===== src/rtl/mu_sync_pkg.sv =====
// Shared constants and elaboration-time helpers for the mu_sync_filter synchroniser.
package mu_sync_pkg;

  localparam int STAGES_MIN = 2;

  function automatic int clog2(input int value);
    int result;
    int rem;
    result = 0;
    rem    = value - 1;
    for (int i = 0; i < 32; i++) begin
      if (rem > 0) begin
        result++;
        rem = rem >> 1;
      end
    end
    return result;
  endfunction

  // The filter counter must be at least one bit wide even when FILT_CYCLES is 1.
  function automatic int cnt_width(input int filt_cycles);
    return (clog2(filt_cycles) < 1) ? 1 : clog2(filt_cycles);
  endfunction

endpackage


===== src/rtl/mu_sync_chan.sv =====
// One channel: register-only synchroniser chain, stability filter, edge pulses and
// the sticky change flag that exists only when MU_SYNC_FILTER_STATUS_EN is defined.
module mu_sync_chan
  import mu_sync_pkg::*;
#(
  parameter int   STAGES      = 2,
  parameter int   FILT_CYCLES = 4,
  parameter logic RST_BIT     = 1'b0
) (
  input  logic clk,
  input  logic reset_i,
  input  logic in_i,
  input  logic tick_i,
  input  logic clr_changed_i,
  output logic out_o,
  output logic rise_o,
  output logic fall_o,
  output logic changed_o
);

  localparam int              CNT_W   = cnt_width(FILT_CYCLES);
  localparam logic [CNT_W-1:0] CNT_MAX = CNT_W'(FILT_CYCLES - 1);

  (* srl_style = "register" *) logic [STAGES-1:0] sync_q;

  logic             sync_val;
  logic [CNT_W-1:0] cnt_q, cnt_d;
  logic             out_q, out_d;
  logic             rise_q, rise_d;
  logic             fall_q, fall_d;

  assign sync_val = sync_q[STAGES-1];

  // NOTE: every variable gets a default first so no path through this block infers a latch.
  always_comb begin
    cnt_d  = cnt_q;
    out_d  = out_q;
    rise_d = 1'b0;
    fall_d = 1'b0;
    if (sync_val == out_q) begin
      cnt_d = '0;
    end else if (tick_i) begin
      if (cnt_q == CNT_MAX) begin
        out_d  = sync_val;
        cnt_d  = '0;
        rise_d = sync_val;
        fall_d = ~sync_val;
      end else begin
        cnt_d = cnt_q + 1'b1;
      end
    end
  end

  // NOTE: sequential state uses non-blocking assignments so every flop samples pre-edge values.
  always_ff @(posedge clk or posedge reset_i) begin
    if (reset_i) begin
      sync_q <= {STAGES{RST_BIT}};
      cnt_q  <= '0;
      out_q  <= RST_BIT;
      rise_q <= 1'b0;
      fall_q <= 1'b0;
    end else begin
      sync_q <= {sync_q[STAGES-2:0], in_i};
      cnt_q  <= cnt_d;
      out_q  <= out_d;
      rise_q <= rise_d;
      fall_q <= fall_d;
    end
  end

  assign out_o  = out_q;
  assign rise_o = rise_q;
  assign fall_o = fall_q;

`ifdef MU_SYNC_FILTER_STATUS_EN
  logic changed_q, changed_d;

  // Set wins over clear so a pulse arriving together with a clear is never lost.
  assign changed_d = (changed_q & ~clr_changed_i) | rise_q | fall_q;

  always_ff @(posedge clk or posedge reset_i) begin
    if (reset_i) begin
      changed_q <= 1'b0;
    end else begin
      changed_q <= changed_d;
    end
  end

  assign changed_o = changed_q;
`else
  logic unused_clr_changed;

  assign unused_clr_changed = clr_changed_i;
  assign changed_o          = 1'b0;
`endif

endmodule


===== src/rtl/mu_sync_filter.sv =====
// Multi-channel synchroniser and glitch filter; define MU_SYNC_FILTER_STATUS_EN for
// sticky per-channel change flags (the ports exist in both builds).
module mu_sync_filter
  import mu_sync_pkg::*;
#(
  parameter int               WIDTH       = 8,
  parameter int               STAGES      = 2,
  parameter int               FILT_CYCLES = 4,
  parameter logic [WIDTH-1:0] RST_VAL     = {WIDTH{1'b0}}
) (
  input  logic             clk,
  input  logic             reset,
  input  logic [WIDTH-1:0] in,
  input  logic             tick,
  output logic [WIDTH-1:0] out,
  output logic [WIDTH-1:0] rise,
  output logic [WIDTH-1:0] fall,
  output logic [WIDTH-1:0] changed,
  input  logic [WIDTH-1:0] clr_changed
);

  if (STAGES < STAGES_MIN) begin : g_bad_stages
    $error("mu_sync_filter: STAGES must be at least %0d", STAGES_MIN);
  end

  if (FILT_CYCLES < 1) begin : g_bad_filt
    $error("mu_sync_filter: FILT_CYCLES must be at least 1");
  end

  if (WIDTH < 1) begin : g_bad_width
    $error("mu_sync_filter: WIDTH must be at least 1");
  end

  for (genvar i = 0; i < WIDTH; i++) begin : g_chan
    mu_sync_chan #(
      .STAGES      (STAGES),
      .FILT_CYCLES (FILT_CYCLES),
      .RST_BIT     (RST_VAL[i])
    ) u_chan (
      .clk           (clk),
      .reset_i       (reset),
      .in_i          (in[i]),
      .tick_i        (tick),
      .clr_changed_i (clr_changed[i]),
      .out_o         (out[i]),
      .rise_o        (rise[i]),
      .fall_o        (fall[i]),
      .changed_o     (changed[i])
    );
  end

endmodule


===== config.mk =====
export PLATFORM = ihp-sg13g2
export DESIGN_NAME = mu_sync_filter
export DESIGN_NICKNAME = d
export VERILOG_FILES = /design/src/rtl/mu_sync_pkg.sv /design/src/rtl/mu_sync_chan.sv /design/src/rtl/mu_sync_filter.sv
export SDC_FILE = /design/constraint.sdc
export NUM_CORES = 1
export LEC_CHECK = 0
export BUFFER_PORTS_ARGS = -buffer_cell sg13g2_buf_1
export CORE_MARGIN = 20
export CORE_UTILIZATION = 40
export DETAILED_ROUTE_END_ITERATION = 7
export HOLD_SLACK_MARGIN = 0.15
export PLACE_DENSITY = 0.61
export SLEW_MARGIN = 20
export SYNTH_ARGS = -nofsm -noshare
export SYNTH_HDL_FRONTEND = slang
export SYNTH_SLANG_ARGS = --single-unit
export TNS_END_PERCENT = 10

===== constraint.sdc =====
create_clock -name clk -period 1.5 [get_ports clk]
set_clock_uncertainty 0.2 [all_clocks]
set_input_delay 0.075 -clock clk [delete_from_list [all_inputs] [get_ports clk]]
set_output_delay 0.075 -clock clk [all_outputs]
set_load 0.005 [all_outputs]

After elaboration in Yosys (flattened, before gate mapping)
Index checks and enable logic that the tools add are counted.
{"block": "totals", "wordCells": 168, "in_bits": 19, "regBits": 56}
{"block": "op_classes", "muxes": 72, "reduce_logical": 16, "n_addsub": 8, "bitwise_logic": 16, "eq_ne": 16}
{"operator": "1-bit two-way mux", "n": 48}
{"operator": "2-bit two-way mux", "n": 24}
{"operator": "3-bit AND reduction", "n": 8}
{"operator": "2-bit by 1-bit adder with 2-bit output (second input constant)", "n": 8}
{"operator": "2-bit == test (second input constant)", "n": 8}
{"operator": "1-bit NOT", "n": 16}
{"operator": "2-bit nonzero test", "n": 8}
{"operator": "1-bit == test", "n": 8}

Longest topological paths before layout
{"block": "logic_depth", "ltp_word": 4, "depth_mapped": 5, "mapped_depth_nobuf": 3}

Hierarchy
A second synthesis with hierarchy kept.
{"block": "unflattened", "cells_unflattened": 184, "hier_area_um2": 3861.0}
{"mod": "mu_sync_chan", "area_each_um2": 482.6, "n_inst": 8, "seq_area_each_um2": 342.9, "cells_each": 23}

Worst setup path before layout
Ideal clock, no wire load.
{"block": "synth_timing", "path_type": "reg-to-reg", "startpoint": "register g_chan[0].u_chan.cnt_q[0]", "endpoint": "register g_chan[0].u_chan.out_q", "path_buffers": 0, "t_arrival_ns": 0.410, "setup_time_ns": 0.131, "t_required_ns": 1.169, "stages_incl_launch_ff": 3, "slack_ns": 0.759, "cell_sequence": "dfrbpq_1 -> nand3_1 -> o21ai_1"}
{"block": "synth_via", "elab_chain_len": 2}
{"element": "from (decl)", "line": "mu_sync_chan.sv:27", "rtl": "logic [CNT_W-1:0] cnt_q, cnt_d;"}
{"element": "from (signal assigned)", "line": "mu_sync_chan.sv:64", "rtl": "cnt_q <= cnt_d;"}
{"element": "2-bit == test", "line": "mu_sync_chan.sv:43", "rtl": "if (cnt_q == CNT_MAX) begin"}
{"element": "3-bit AND reduction (no line)"}
{"element": "to (signal assigned)", "line": "mu_sync_chan.sv:65", "rtl": "out_q <= out_d;"}
{"element": "to (decl)", "line": "mu_sync_chan.sv:28", "rtl": "logic out_q, out_d;"}
No other way between the ends.
A chain may end at the register's enable or synchronous reset.

Final worst setup path
{"block": "layout_timing", "startpoint": "register g_chan[0].u_chan.sync_q[1]", "endpoint": "register g_chan[0].u_chan.cnt_q[0]"}
{"block": "layout_via", "elab_chain_len": 2, "elab_cells_between_ends": 3, "cone_classes": "1 x eq/ne; 1 x mux; 1 x reduce/logical"}
{"element": "from (decl)", "line": "mu_sync_chan.sv:24", "rtl": "(* srl_style = \"register\" *) logic [STAGES-1:0] sync_q;"}
{"element": "from (signal assigned)", "line": "mu_sync_chan.sv:57", "rtl": "sync_q <= {STAGES{RST_BIT}};"}
{"element": "from (signal assigned)", "line": "mu_sync_chan.sv:63", "rtl": "sync_q <= {sync_q[STAGES-2:0], in_i};"}
{"element": "1-bit == test (*)", "line": "mu_sync_chan.sv:40", "rtl": "if (sync_val == out_q) begin"}
{"element": "2-bit two-way mux or 2-bit nonzero test (tied branches)"}
Every way passes the cells marked *; elsewhere a longest branch is shown, timed or not.

==> results_dict.tcl <==
set metrics [dict create \
    outcome "complete, no violations" \
    yosysWarnings 1 \
    power_per_cell_area_nw_per_um2 726.9 \
    drt_iter0_markers 51 \
    cp.required_ns 1.42 \
    synth_cell_type_count 13 \
    core_area_um2 9480 \
    path_clk_slew_ns 0.05 \
    critPathMaxFanout 2 \
    path_class "flip-flop to flip-flop" \
    drcViolationCount 0 \
    slew_violations 0 \
    min_period_ns 1.432 \
    fmax_ghz 0.6984 \
    ys_seq_elements 56 \
    seq_area_frac_synth_pct 67.56 \
    final_nets 312 \
    cts_tree "built" \
    layout_common_cells "64 x dlygate4sd3_1, 56 x dfrbpq_1, 46 x buf_1" \
    cts_buffers 9 \
    end_kind "flip-flop" \
    die_x_um 140.8 \
    crit_chain "dlygate4sd3_1, xnor2_1, nor2_1, dlygate4sd3_1" \
    crit_family "buffers and inverters" \
    hold-worst-slack_ns 0.1136 \
    synth_area_per_cell_um2 20.61 \
    cts_setup_buffers 0 \
    gp_congestion 0.5015 \
    yosys.area.top_type "dfrbpq_1" \
    fp.dieArea_um2 19810 \
    post-route-period-util_pct 95.45 \
    cp.arrival_ns 1.35 \
    grt_use_total_pct 4.412 \
    finalHoldViolCount 0 \
    initial_utilization_pct 42.83 \
    antenna_found_initial 0 \
    grt_pass1_vias 1570 \
    clock_latency_ns 0.23 \
    vias 1404 \
    vdd_drop_max_uv 5803 \
    synthCells 197 \
    tapCellCount 0 \
    clock-sinks 56 \
    wl_per_cell_um 19.78 \
    cts_buffer_depth 2 \
    overflow 0 \
    n_fill_cell 526 \
    dp_hpwl_mm 3.597 \
    drive_gt1_share_pct 4.124 \
    worst_setup_path_start_kind "flip-flop" \
    area.growth.synth_to_final_pct 30.56 \
    ctsRootBufferMaster "buf_4" \
    ctsResizeCount 0 \
    routed_wl_mm 5.755 \
    grt_pass1_wl_mm 9.518 \
    synthTopCellsByArea "dfrbpq_1 68%, buf_1 5.7%, xnor2_1 5.7%, nor3_1 3.6%, nand2_1 2.9%" \
    finalSetupTns_ns 0 \
    synth_area_um2 4061 \
    maxCapViolCount 0 \
    p_leak_uw 0.2948 \
    insertedDiodeCount 0 \
    tightest_slew_ns 0.2043 \
    floorplan.rows 25 \
    drt_first_pass_iters 4 \
    grt_setup_unrepaired "no" \
    grt_start_max_net_pins 9 \
    slowest_delay_ns 0.38 \
    min_path_type "flip-flop to flip-flop" \
    final_common_cell "dlygate4sd3_1" \
    io_pins 51 \
    die_y_um 140.8 \
    portBuffers 34 \
    crit_slowest_cell "dlygate4sd3_1" \
    critPathMostFrequentCell "dlygate4sd3_1" \
    relSlewSlack_pct 91.85 \
    setup_violations 0 \
    crit_buf_inv 2 \
    vias_per_cell 4.825 \
    drv_fanout 0 \
    final_antenna_net_count 0 \
    yosysTopAreaCellShare_pct 67.56 \
    htreeDepth 3 \
]
[per-stage QoR]
stage | cell area [um^2] | instances | utilization, % | total power, uW | setup WS (ns)
after floorplan | 4111 | 204 | - | 2912 | 0.03574
final | 5302 | 291 | 55.92 | 3854 | 0.06821
after CTS | 5318 | 292 | 56.10 | 3877 | 0.09065
after global routing | 5302 | 291 | 55.92 | 4038 | 0.003463
after detailed placement | 4126 | 218 | 43.52 | 3006 | 0.3997
after global placement | 4126 | 218 | 43.52 | 2987 | 0.4004
[worst paths after layout]
path / startpoint / to / slack [ns] / depth (start not counted)
worst max register to register: g_chan[0].u_chan.sync_q[1] / g_chan[0].u_chan.cnt_q[0] / 0.07 / 4
worst min register to register: g_chan[5].u_chan.out_o / g_chan[5].u_chan.rise_o / 0.11 / 1
max in group asynchronous: reset / g_chan[5].u_chan.fall_o / 0.39 / 5
worst min-delay path: g_chan[5].u_chan.out_o / g_chan[5].u_chan.rise_o / 0.11 / 1
worst max-delay path: g_chan[0].u_chan.sync_q[1] / g_chan[0].u_chan.cnt_q[0] / 0.07 / 4
min in group asynchronous: reset / g_chan[3].u_chan.cnt_q[0] / 0.35 / 3
[Yosys cell counts]
master / instances
buf_1: 32
buf_16: 2
buf_8: 1
dfrbpq_1: 56
inv_1: 17
nand2_1: 16
nand3_1: 8
nor2_1: 16
nor3_1: 16
o21ai_1: 8
tielo: 1
xnor2_1: 16
xor2_1: 8
[state kept, by name (all words and copies together), names as in the netlist]
register,count
g_chan.u_chan.out_o,8
g_chan.u_chan.cnt_q,16
g_chan.u_chan.fall_o,8
g_chan.u_chan.rise_o,8
g_chan.u_chan.sync_q,16
[power breakdown]
group / internal [uW] / total [uW] / switching [uW]
Combinational: 535 / 821 / 286
Sequential: 2410 / 2530 / 116
Clock: 221 / 507 / 286
[layer usage]
layer   up-vias  track usage (%)  wire length (um)
Metal1      812                -                 -
Metal2      590            11.42              3238
Metal3        2            6.799              2501
Metal4        0                0                16
Metal5        -                0                 0
[what timing repair did]
action	CTS	global route
endpoints found under the hold margin	67	0
hold buffers	65	0
setup endpoints to repair	0	1
[worst register-to-register path: stages (launching register included)]
cell           delay [ns]
dfrbpq_1             0.18
dlygate4sd3_1        0.38
xnor2_1              0.11
nor2_1               0.07
dlygate4sd3_1        0.38
[cell type report]
cell class              count  area, um^2  area share, %
tie cells                   8       58.06          1.095
flip-flops and latches     56        2743          51.75
clock buffers               9       130.6          2.464
repair buffers            113        1406          26.52
multi-input cells          88       870.9          16.43
inverters                  17       92.53          1.745
[logic make-up after synthesis]
| logic type | count (synthesis) | share of synthesized area (%) |
|---|---|---|
| flip-flops | 56 | 67.56 |
| AND/OR/NAND/NOR | 56 | 11.08 |
| buffers and inverters | 52 | 10.81 |
| XOR/XNOR | 24 | 8.579 |
| AO/OA/AOI/OAI | 8 | 1.787 |
| other | 1 | 0.1787 |
Power figures use the tool's default switching activity.
